`src/rtl/prog_loader_if.sv`:
```
// Byte-stream, memory-write and core-control bundle for the program loader.
// master is the host/memory/core side; slave is the loader itself.
interface prog_loader_if #(
    parameter int ADDR_W = 10
);
    logic              start;
    logic [7:0]        byte_in;
    logic              byte_valid;
    logic              byte_ready;
    logic              mem_we;
    logic [ADDR_W-1:0] mem_addr;
    logic [31:0]       mem_wdata;
    logic              cpu_halt;
    logic              cpu_start;
    logic              busy;
    logic              done;
    logic              err;

    modport master (
        output start, byte_in, byte_valid,
        input  byte_ready, mem_we, mem_addr, mem_wdata,
        input  cpu_halt, cpu_start, busy, done, err
    );

    modport slave (
        input  start, byte_in, byte_valid,
        output byte_ready, mem_we, mem_addr, mem_wdata,
        output cpu_halt, cpu_start, busy, done, err
    );
endinterface

```
`src/rtl/prog_loader.sv`:
```
// Loads a length-prefixed, XOR-checksummed word stream into instruction memory,
// holding the core halted until the image is verified, then pulses cpu_start.
module prog_loader #(
    parameter int ADDR_W    = 10,
    parameter int BASE_ADDR = 0
) (
    input  logic         clk1,
    input  logic         rst,
    prog_loader_if.slave bus
);
    typedef enum logic [2:0] {IDLE, LEN_HI, LEN_LO, DATA, CSUM, RUN, ERROR} state_t;

    localparam logic [ADDR_W-1:0] BASE     = ADDR_W'(BASE_ADDR);
    localparam logic [31:0]       CAPACITY = 32'd1 << ADDR_W;

    state_t            state_reg;
    logic [7:0]        len_hi_reg;
    logic [15:0]       len_reg;
    logic [15:0]       word_cnt_reg;
    logic [1:0]        byte_idx_reg;
    logic [23:0]       shift_reg;
    logic [7:0]        csum_reg;
    logic              mem_we_reg;
    logic [ADDR_W-1:0] mem_addr_reg;
    logic [31:0]       mem_wdata_reg;
    logic              cpu_halt_reg;
    logic              cpu_start_reg;
    logic              done_reg;
    logic              err_reg;

    logic        ready;
    logic        xfer;
    logic [15:0] n_full;
    logic        last_word;

    assign ready     = (state_reg == LEN_HI) || (state_reg == LEN_LO) ||
                       (state_reg == DATA)   || (state_reg == CSUM);
    assign xfer      = bus.byte_valid && ready;
    assign n_full    = {len_hi_reg, bus.byte_in};
    assign last_word = (word_cnt_reg == len_reg - 16'd1);

    always_ff @(posedge clk1 or posedge rst) begin
        if (rst) begin
            state_reg     <= IDLE;
            len_hi_reg    <= '0;
            len_reg       <= '0;
            word_cnt_reg  <= '0;
            byte_idx_reg  <= '0;
            shift_reg     <= '0;
            csum_reg      <= '0;
            mem_we_reg    <= 1'b0;
            mem_addr_reg  <= BASE;
            mem_wdata_reg <= '0;
            cpu_halt_reg  <= 1'b1;
            cpu_start_reg <= 1'b0;
            done_reg      <= 1'b0;
            err_reg       <= 1'b0;
        end else begin
            // Strobes are single-cycle unless re-asserted below.
            mem_we_reg    <= 1'b0;
            cpu_start_reg <= 1'b0;
            case (state_reg)
                IDLE: begin
                    if (bus.start) begin
                        state_reg    <= LEN_HI;
                        done_reg     <= 1'b0;
                        err_reg      <= 1'b0;
                        csum_reg     <= '0;
                        cpu_halt_reg <= 1'b1;
                    end
                end
                LEN_HI: begin
                    if (xfer) begin
                        len_hi_reg <= bus.byte_in;
                        state_reg  <= LEN_LO;
                    end
                end
                LEN_LO: begin
                    if (xfer) begin
                        len_reg      <= n_full;
                        word_cnt_reg <= '0;
                        byte_idx_reg <= '0;
                        if (32'(n_full) > CAPACITY) begin
                            state_reg <= ERROR;
                            err_reg   <= 1'b1;
                        end else if (n_full == 16'd0) begin
                            state_reg <= CSUM;
                        end else begin
                            state_reg <= DATA;
                        end
                    end
                end
                DATA: begin
                    if (xfer) begin
                        csum_reg     <= csum_reg ^ bus.byte_in;
                        shift_reg    <= {shift_reg[15:0], bus.byte_in};
                        byte_idx_reg <= byte_idx_reg + 2'd1;
                        if (byte_idx_reg == 2'd3) begin
                            mem_we_reg    <= 1'b1;
                            mem_wdata_reg <= {shift_reg, bus.byte_in};
                            mem_addr_reg  <= BASE + ADDR_W'(word_cnt_reg);
                            word_cnt_reg  <= word_cnt_reg + 16'd1;
                            if (last_word) begin
                                state_reg <= CSUM;
                            end
                        end
                    end
                end
                CSUM: begin
                    if (xfer) begin
                        if (bus.byte_in == csum_reg) begin
                            state_reg     <= RUN;
                            cpu_start_reg <= 1'b1;
                            cpu_halt_reg  <= 1'b0;
                            done_reg      <= 1'b1;
                        end else begin
                            state_reg <= ERROR;
                            err_reg   <= 1'b1;
                        end
                    end
                end
                RUN:     state_reg <= IDLE;
                ERROR:   state_reg <= IDLE;
                default: state_reg <= IDLE;
            endcase
        end
    end

    assign bus.byte_ready = ready;
    assign bus.busy       = ready;
    assign bus.mem_we     = mem_we_reg;
    assign bus.mem_addr   = mem_addr_reg;
    assign bus.mem_wdata  = mem_wdata_reg;
    assign bus.cpu_halt   = cpu_halt_reg;
    assign bus.cpu_start  = cpu_start_reg;
    assign bus.done       = done_reg;
    assign bus.err        = err_reg;
endmodule

```
`src/flat_wrapper.sv`:
```
// flat-port wrapper written by rule: the top's interface ports become plain ports
module prog_loader_flat 
#(
    parameter int ADDR_W    = 10,
    parameter int BASE_ADDR = 0
)
  (clk1, rst, bus_start, bus_byte_in, bus_byte_valid, bus_byte_ready, bus_mem_we, bus_mem_addr, bus_mem_wdata, bus_cpu_halt, bus_cpu_start, bus_busy, bus_done, bus_err);
  prog_loader_if #(.ADDR_W(ADDR_W)) bus_i ();
  input  logic clk1;
  input  logic rst;
  input wire logic [$bits(bus_i.start)-1:0] bus_start;
  input wire logic [$bits(bus_i.byte_in)-1:0] bus_byte_in;
  input wire logic [$bits(bus_i.byte_valid)-1:0] bus_byte_valid;
  output wire logic [$bits(bus_i.byte_ready)-1:0] bus_byte_ready;
  output wire logic [$bits(bus_i.mem_we)-1:0] bus_mem_we;
  output wire logic [$bits(bus_i.mem_addr)-1:0] bus_mem_addr;
  output wire logic [$bits(bus_i.mem_wdata)-1:0] bus_mem_wdata;
  output wire logic [$bits(bus_i.cpu_halt)-1:0] bus_cpu_halt;
  output wire logic [$bits(bus_i.cpu_start)-1:0] bus_cpu_start;
  output wire logic [$bits(bus_i.busy)-1:0] bus_busy;
  output wire logic [$bits(bus_i.done)-1:0] bus_done;
  output wire logic [$bits(bus_i.err)-1:0] bus_err;
  assign bus_i.start = bus_start;
  assign bus_i.byte_in = bus_byte_in;
  assign bus_i.byte_valid = bus_byte_valid;
  assign bus_byte_ready = bus_i.byte_ready;
  assign bus_mem_we = bus_i.mem_we;
  assign bus_mem_addr = bus_i.mem_addr;
  assign bus_mem_wdata = bus_i.mem_wdata;
  assign bus_cpu_halt = bus_i.cpu_halt;
  assign bus_cpu_start = bus_i.cpu_start;
  assign bus_busy = bus_i.busy;
  assign bus_done = bus_i.done;
  assign bus_err = bus_i.err;
  prog_loader #(.ADDR_W(ADDR_W), .BASE_ADDR(BASE_ADDR)) u_core (.clk1(clk1), .rst(rst), .bus(bus_i));
endmodule
```
`config.mk`:
```
export PLATFORM = ihp-sg13g2
export DESIGN_NAME = prog_loader_flat
export DESIGN_NICKNAME = d
export VERILOG_FILES = /design/src/rtl/prog_loader_if.sv /design/src/rtl/prog_loader.sv /design/src/flat_wrapper.sv
export SDC_FILE = /design/constraint.sdc
export NUM_CORES = 1
export LEC_CHECK = 0
export BUFFER_PORTS_ARGS = -buffer_cell sg13g2_buf_2
export CAP_MARGIN = 20
export CORE_MARGIN = 18
export CORE_UTILIZATION = 28
export DETAILED_ROUTE_END_ITERATION = 10
export PLACE_DENSITY = 0.51
export SLEW_MARGIN = 20
export SYNTH_ARGS = -nofsm -noshare
export SYNTH_HDL_FRONTEND = slang
export SYNTH_SLANG_ARGS = --single-unit
```
`constraint.sdc`:
```
create_clock -name clk1 -period 3.65 [get_ports clk1]
set_clock_uncertainty 0.05 [all_clocks]
set_input_delay 0.73 -clock clk1 [delete_from_list [all_inputs] [get_ports clk1]]
set_output_delay 0.73 -clock clk1 [all_outputs]
set_load 0.005 [all_outputs]
```
=== After elaboration in Yosys (flattened, before gate mapping) ===
Cells that the tools add are included.
W data, S select, Z words.

* Flip-flop bits (word level): 124
* Bits of input ports: 12
* Output and inout port bits: 49
* Logic and storage cells: 96

* Add/subtract/negate cells: 3
* Order comparisons: 1
* Eq/ne operators: 17
* Multiplexer cells: 40
* Bitwise gates (word level): 1
* Reductions and logical operators: 20

{| class="wikitable"
|+ Operator list
! kind !! count
|-
| $mux W16 || 3
|-
| $pmux W16 S2 || 1
|-
| $mux W3 || 9
|-
| $add A16 B1 Y16 const B || 1
|-
| $eq A16 B16 Y1 || 1
|-
| $gt A16 B11 Y1 const B || 1
|-
| $logic_not A16 Y1 || 1
|-
| $mux W1 || 16
|-
| $mux W8 || 2
|-
| $pmux W8 S2 || 1
|-
| $sub A16 B1 Y16 const B || 1
|-
| $pmux W3 S5 || 1
|-
| $ne A2 B1 Y1 const B || 5
|-
| $ne A2 B2 Y1 const B || 5
|-
| $reduce_and A3 Y1 || 3
|-
| $eq A8 B8 Y1 || 1
|-
| $reduce_and A4 Y1 || 2
|-
| $xor A8 B8 Y8 || 1
|-
| $reduce_and A7 Y1 || 1
|-
| $eq A3 B2 Y1 const B || 2
|-
| $mux W2 || 3
|-
| $reduce_and A2 Y1 || 3
|-
| $reduce_and A6 Y1 || 1
|-
| $reduce_bool A2 Y1 || 3
|-
| other kinds (11) || 14
|}

=== Logic depth before layout (Yosys ltp) ===
Gate-level depths: netlist of the first run.

* Word-level depth: 7
* Depth in mapped cells: 10
* Mapped depth without buffers: 7

=== Worst setup path before layout of the first run ===
Ideal clock, no wire load.

* Path type: input port to flip-flop
* From: input port bus_byte_in[0]
* To: register u_core.state_reg[2]
* Library setup time: 117 ps
* Data arrival time: 1,636 ps
* Required time: 3,483 ps
* Slack: 1,847 ps
* Stages: 8
* Path buffers: 1
* Path through: buf_1 nor4_1 nand3_1 xnor2_1 nor3_1 nor2_1 or3_1 and3_1

* Longest elaborated chain between the ends: 5
* Elaborated cells on any way between the ends: 6
* Classes of those cells: 1 x order compare; 4 x mux; 1 x reduce/logical

{| class="wikitable"
|+ Ends and longest elaborated chain
! element !! line !! RTL
|-
| start, declared || flat_wrapper.sv:12 || <nowiki>input wire logic [$bits(bus_i.byte_in)-1:0] bus_byte_in;</nowiki>
|-
| branches (longest 2 deep; another with $gt A16 B11 Y1) || - ||
|-
| $mux W3 * || prog_loader.sv:83 || <nowiki>if (32'(n_full) > CAPACITY) begin</nowiki>
|-
| $mux W3 * || prog_loader.sv:79 || <nowiki>if (xfer) begin</nowiki>
|-
| $pmux W3 S5 * || prog_loader.sv:62 || <nowiki>case (state_reg)</nowiki>
|-
| end signal, assigned || prog_loader.sv:65 || <nowiki>state_reg <= LEN_HI;</nowiki>
|-
| end signal, assigned || prog_loader.sv:84 || <nowiki>state_reg <= ERROR;</nowiki>
|-
| end signal, assigned || prog_loader.sv:87 || <nowiki>state_reg <= CSUM;</nowiki>
|-
| end, declared || prog_loader.sv:16 || <nowiki>state_t state_reg;</nowiki>
|}

Mark *: on every way between the ends. The select of a mux whose other input is x is not followed.
A chain may end at the register's enable or synchronous reset.

=== Worst setup path in the final report of the first run ===
* From: input port bus_byte_valid
* To: register u_core.word_cnt_reg[11]

* Longest elaborated chain between the ends: 3
* Elaborated cells on any way between the ends: 4
* Classes of those cells: 2 x eq/ne; 2 x reduce/logical

{| class="wikitable"
|+ Ends and longest elaborated chain
! element !! line !! RTL
|-
| start, declared || flat_wrapper.sv:13 || <nowiki>input wire logic [$bits(bus_i.byte_valid)-1:0] bus_byte_valid;</nowiki>
|-
| $logic_and A1 B1 Y1 * || prog_loader.sv:38 || <nowiki>assign xfer = bus.byte_valid && ready;</nowiki>
|-
| $ne A2 B1 Y1 (no line) || - ||
|-
| $reduce_and A4 Y1 (no line) * || - ||
|-
| end signal, assigned || prog_loader.sv:102 || <nowiki>word_cnt_reg <= word_cnt_reg + 16'd1;</nowiki>
|-
| end, declared || prog_loader.sv:19 || <nowiki>logic [15:0] word_cnt_reg;</nowiki>
|}

Every way passes the cells marked *; elsewhere a longest branch is shown, timed or not.

==> results.txt, run 1 <==
- The flow ran to the end, but the final reports show violations.
* Violations in the final reports: fanout limit
- Counting the fill cells in the layout gives 2372.
- Most common cell on crit path: sg13g2_buf_1
* Residual antenna-violating net count after detailed routing: 0
- Leaving out fill and tap cells, the most frequent cell in the layout is sg13g2_dfrbpq_1.
- The net count of the finished layout is 638.
- The repair_antennas step left the layout with diodes totalling 0.
- The number of global-route vias before repair is 4241.
- Sort of element at the start of the critical path: input port
- Dividing the detail-routed via count by the number of cells gives 6.384.
- Gr usage total: 4.984%
* Core Rows: 51
* Crit path max-delay cell type: sg13g2_buf_1
- Detailed routing inserted a total of 4009 vias.
* Setup violations, final: 0
- Max reg flops: 32
- After global routing the overflow that remains totals 0.
- The initial utilization of the core area, before any placement, comes to 28.32%.
- At the later pin of the worst-skew pair, clock insertion delay measures 0.37 ns.
* Count of yosys warnings during synthesis: 1
- For this block, the routed nets add up to 19580 um of wire.
* Die ar.: 53110 sq um
- Number of antenna violations at the first check in global routing: 0
- Metal4 WL post-DR: 303 um
- Standard cell area after detailed placement: 11080 sq um
- Worst EP required: 3.83 ns
- Final RePlAce weighted congestion: 0.4840
- For this run, the detailed router's first-pass iteration total came to 4.
- The number of buffers and inverters on the critical path is 4.
* Number of CTS-inserted buffers: 49
* Largest incremental delay on the critical path: 0.27 ns
- Core footprint: 37380 sq um
- By area the synthesized netlist is led by sg13g2_dfrbpq_1 57%, sg13g2_mux2_1 16%, sg13g2_o21ai_1 3.6%.
- Worst-margin pin slew: 0.3810 ns
- After detailed routing, the wire length on Metal2 is 10280 um.
- Die Wd: 230.5 um
* Well-Tap Cells: 0
- Final Cell Area: 12610 sq um
- Max Cap Viol: 0
- Global-route wire length before repair: 30430 um
- Setup repair bufs after CTS: 0
- Area Overhead vs Synth: 19.07%
- Setup repair after global routing missed its margin: false
* Post-Synthesis Net Count: 523
* Post-synthesis cell type count: 34
- STA classifies the critical path endpoint as a flip-flop.
* Gate Count Post-Synth: 511
* Final TNS setup: 0 ns
* Fmax: 0.5041 GHz
* Worst-path clk slew: 0.02 ns
* Fin crit period: 1.984 ns
- The worst setup path is of the in -> reg kind.
- Portion of the clock cycle consumed by the worst path in the final layout: 54.35%
- The max-fanout violation count came to 1.
- Clock net sink count: 124
- The worst-case IR drop observed on VDD is 0.004328 V.
- TritonCTS built the clock tree.
* PostCTS Resize Cnt: 0
- Entering global routing, the biggest net connects 17 pins.
- The top cell type by area accounts for 57.37% of the synthesized area.
- For this design the static power due to leakage is 1.633 uW.
- Traced cell by cell, the critical path runs through buf_2 -> nand3_1 -> or2_1 -> inv_1 -> buf_1 -> buf_1 -> nand2_1 -> o21ai_1.
- The H-tree generated during clock tree synthesis spans 5 levels.
- Hold Crit Class: reg -> reg
* Cell type with the largest total area after synthesis: sg13g2_dfrbpq_1
- The detailed router finished its first iteration with 134 violations.
- In this run the worst path has a maximum fanout of 8.
- Most frequent cells in the layout: 124 x sg13g2_dfrbpq_1, 92 x sg13g2_mux2_1, 61 x sg13g2_buf_2, 42 x sg13g2_o21ai_1, 40 x sg13g2_buf_1
* Final hold violation count: 0
- Library cell used as clock root buffer: sg13g2_buf_8
- The post-route netlist has 18.95% of its cells at a drive strength greater than 1.
- Register area share after synthesis: 57.37%
- Number of I/O pins: 61
- Vertical die dimension: 230.5 um
- The mapped netlist covers 10590 sq um.
- In this run the tightest slew margin relative to its limit is 84.81%.
- P per Cell Area: 364.8 nW/um^2
* Worst Path Arrival: 2.17 ns
* DRC violation count after routing: 0
- The average instance in the mapped netlist occupies 20.72 sq um.
- After detailed routing, the average wire length per cell comes to 31.17 um.
- Cell family with most CP delay: buffers and inverters
- Quantity of I/O buffers inserted on ports: 60
- Detailed placement ended at an HPWL of 14770 um.
- Utilization of the core after routing: 33.73%
- Area used by multi-input combinational logic: 4044 sq um
* Cts-stage hold buffer count: 0
* Max Slew Vio Count: 0
- The highest metal layer carrying signal wires in the routed design is Metal4.
- Synthesis inferred 124 register bits.
- Counting along the longest clock path gives a buffer depth of 3.
- Across the whole layout, storage elements account for 6075 sq um.
- Detailed routing placed a total of 8996 um of wire on Metal3.
-- Yosys cell counts (all sizes together) --
library cell,n
nand2,25
and2,3
nor4,11
nand4,8
nand2b,7
buf,37
a221oi,2
or4,2
or2,4
mux2,92
xor2,11
or3,3
nor2b,8
and4,2
a21o,4
nor3,12
nand3b,2
xnor2,21
o21ai,42
nand3,15
nor2,36
a22oi,6
dfrbpq,124
inv,22
and3,1
a21oi,11
-- routing by layer --
metal	vias to the layer above	GRT usage (%)
Metal5	-	0
Metal4	0	0.07334
Metal3	61	8.191
Metal2	1848	12.09
Metal1	2100	-
-- cell type report --
| type | count | area share, % |
|---|---|---|
| clock buffer | 49 | 11.93 |
| clock inverter | 4 | 0.1727 |
| inverter | 22 | 0.9498 |
| multi-input combinational | 328 | 32.08 |
| sequential | 124 | 48.18 |
| timing repair buffer | 101 | 6.692 |
-- metrics by stage --
step	setup slack, ns	power, uW	instances	hold slack, ns
finish	1.666	4600	628	0.2372
CTS	1.660	4648	628	0.2420
global route	1.523	4781	628	0.2648
floorplan	0.5399	2592	511	0.2193
detailed placement	1.276	2826	575	0.2320
global placement	1.318	2815	575	0.2354
-- worst min-delay path, cell delays in order, from the launching register on --
cell and delay [ns]:
sg13g2_dfrbpq_1 0.18, sg13g2_a21oi_1 0.05, sg13g2_nor2_1 0.03
-- worst paths after layout --
| path | startpoint | to | slack, ns | cells after the start |
|---|---|---|---|---|
| worst min-delay path | u_core.bus.err | u_core.bus.err | 0.24 | 2 |
| worst max register to register | u_core.state_reg[1] | u_core.word_cnt_reg[11] | 1.70 | 8 |
| worst min register to register | u_core.bus.err | u_core.bus.err | 0.24 | 2 |
| max in group asynchronous | rst | u_core.len_hi_reg[0] | 1.94 | 6 |
| worst max-delay path | bus_byte_valid | u_core.word_cnt_reg[11] | 1.67 | 8 |
| min in group asynchronous | rst | u_core.bus.mem_wdata[27] | 0.66 | 2 |
-- report_power, final --
group	switching [uW]	internal (uW)	total, uW
sequential	121	2210	2330
clock	508	1300	1810
combinational	189	276	464
-- logic make-up (layout without fill, tap and decap cells) --
kind of cell	after synthesis	after routing	share of synthesized area [%]
AOI/OAI and AO/OA	65	65	5.961
xor gates and xnor gates	32	32	4.387
buffers and inverters	59	176	4.438
DFF	124	124	57.37
muxes	92	92	15.76
and+or+nand+nor	139	139	12.08
(Power assumes the default switching activity.)
==> inputs of run 2 (changes only) <==
clock period = 1.9 ns   (was 3.65 ns; I/O delays follow)
==> results.txt, run 2 (synthesized netlist as in run 1, its figures left out) <==
- The setup path with the least slack is of type reg -> out.
- Cts-stage hold buffer count: 0
* Worst Hold Path Cells: 2
- STA classifies the critical path startpoint as a flip-flop.
- Die Wd: 230.5 um
- Endpoint class of the critical path: primary output
* PostCTS Resize Cnt: 0
- The first routing iteration left 148 violations.
- 61 I/O pins were placed.
- The first global-routing pass estimated 30970 um of wire.
- Outcome: finished, violations left
* DRC violation count after routing: 0
* Via count of the first global-routing pass: 4347
- Portion of the clock cycle consumed by the worst path in the final layout: 84.88%
- The floorplan has 51 rows.
* Crit path max-delay cell type: sg13g2_nor2_1
* Core footprint: 37380 sq um
- The library cells used most frequently in the layout, excluding fill and tap cells, are 124 x sg13g2_dfrbpq_1, 92 x sg13g2_mux2_1, 66 x sg13g2_buf_2, 42 x sg13g2_o21ai_1, 39 x sg13g2_buf_1.
- The min-delay analysis places its worst path in the category in -> reg.
- In this run the static leakage power is 1.628 uW.
- The pre-antenna-repair detailed-routing pass consisted of 4 iterations.
- The number of hold violations in the final report is 0.
- The register with the most flip-flops in the layout has 32 of them.
- Worst EP required: 1.47 ns
* Wirelength per Cell: 31.09 um
- Initial core utilization: 28.32%
- Wirelength, routed: 19800 um
- In this run the tool buffered the top-level ports with 60 buffer cells.
- Well-Tap Cells: 0
* Worst r2r src: u_core.len_reg[1]
- The kind of cell with the highest combined delay along the critical path is simple AND/OR/NAND/NOR gates.
* Logic depth of the worst path, buffers included: 3
- Max-slew headroom at the worst pin: 80.53%
* Leading cell type in the layout, fill and taps excluded: sg13g2_dfrbpq_1
- Standard cell area after detailed placement: 11240 sq um
- Vertical die dimension: 230.5 um
* Sum of overflow across all layers after global routing: 0
* Utilization of the core after routing: 34.16%
- Library cell used as clock root buffer: sg13g2_buf_8
- After clock tree synthesis, the clock-pin slew on the worst setup and hold paths is 0.02 ns.
- The worst-case IR drop observed on VDD is 0.01191 V.
- Violations in the final reports: fanout limit
* Htree depth: 5
- Top fanout value on the critical path: 6
- 0 antenna diodes ended up in the layout.
- The completed layout was analyzed and its total power is 8851 uW.
- Residual antenna-violating net count after detailed routing: 0
- Worst Path Arrival: 1.18 ns
- Largest incremental delay on the critical path: 0.26 ns
- Of the cells placed in the final design, the portion with a size suffix greater than 1 is 20.41%.
- The die covers 53110 sq um.
- After detailed routing, the number of vias per cell comes to 6.305.
- Final TNS setup: 0 ns
* Critical path buffers and inverters: 1
- Number of antenna violations at the first check in global routing: 0
* Area Overhead vs Synth: 20.60%
* Largest net degree at the start of global routing: 17
- TritonCTS created 49 clock buffers.
* Total via count after detailed routing: 4016
- Worst-Skew Late Latency: 0.37 ns
- Max-cap violations in this run came to 0.
* Final Cell Area: 12770 sq um
- Final RePlAce weighted congestion: 0.4884
* Setup repair after global routing missed its margin: false
- Clock net sink count: 124
* Net count reported at finish: 647
* Sum of net half-perimeters after detailed placement: 14990 um
* Setup repair bufs after CTS: 0
- P per Cell Area: 693.1 nW/um^2
* Series of cell instances along the critical path: nor2_1 -> xnor2_1 -> buf_2
- Maximum count of clock buffers along a single path: 3
* Setup violations, final: 0
* Max Slew Vio Count: 0
- The max-fanout violation count is 1.
- In this run the worst setup path begins at u_core.state_reg[0].
* TritonCTS clock tree: built
* Worst-margin pin slew: 0.4881 ns
- Fin crit period: 1.613 ns
- Gr usage total: 5.084%
- The worst register-to-register path has a depth of 7.
- Timing would allow up to 0.6201 GHz.
- Startpoint of the most critical hold path: bus_byte_valid
==> run 2: worst paths after layout <==
kind | end | slack [ns]
setup / recovery | bus_busy | 0.29
hold / removal | u_core.bus.cpu_start | 0.19
setup reg to reg | u_core.state_reg[2] | 0.30
hold reg to reg | u_core.bus.err | 0.23
max in group asynchronous | u_core.word_cnt_reg[6] | 1.03
min in group asynchronous | u_core.csum_reg[6] | 0.22
==> run 2: final cells by class <==
| type | instances | area (sq um) |
|---|---|---|
| fill | 2362 | 24610 |
| sequential | 124 | 6075 |
| multi-input combinational | 328 | 4044 |
| clock buffer | 49 | 1504 |
| timing repair buffer | 110 | 1003 |
| inverter | 22 | 121.6 |
| clock inverter | 4 | 21.77 |
==> run 2: stage by stage <==
stage                     instances  worst slack [ns]  hold slack, ns
after floorplan                 511            0.1748          0.2193
after global placement          584            0.2255          0.2279
after detailed placement        584            0.1903          0.2306
after CTS                       637            0.2477          0.1651
after global routing            637            0.1375          0.1431
final                           637            0.2873          0.1937
==> run 2: metal layers <==
metal   part of all wire (%)  wire, um  vias up  global-route usage (%)
Metal5                     0         0        -                       0
Metal4                  0.78       155        0                       0
Metal3                    46      9145       39                   8.489
Metal2                    53     10500     1849                   12.24
Metal1                     -         -     2128                       -
==> run 2: where the power goes <==
part	internal (uW)	switching (uW)
registers	4240	227
clock network	2500	978
logic	542	368
==> run 2: worst reg2reg max path, stage delays in order, from the launching register on <==
cell             delay, ns
sg13g2_dfrbpq_1       0.25
sg13g2_or3_1          0.24
sg13g2_or4_1          0.24
sg13g2_mux2_1         0.14
sg13g2_a22oi_1        0.09
sg13g2_nand4_1        0.19
sg13g2_o21ai_1        0.13
sg13g2_and3_1         0.14
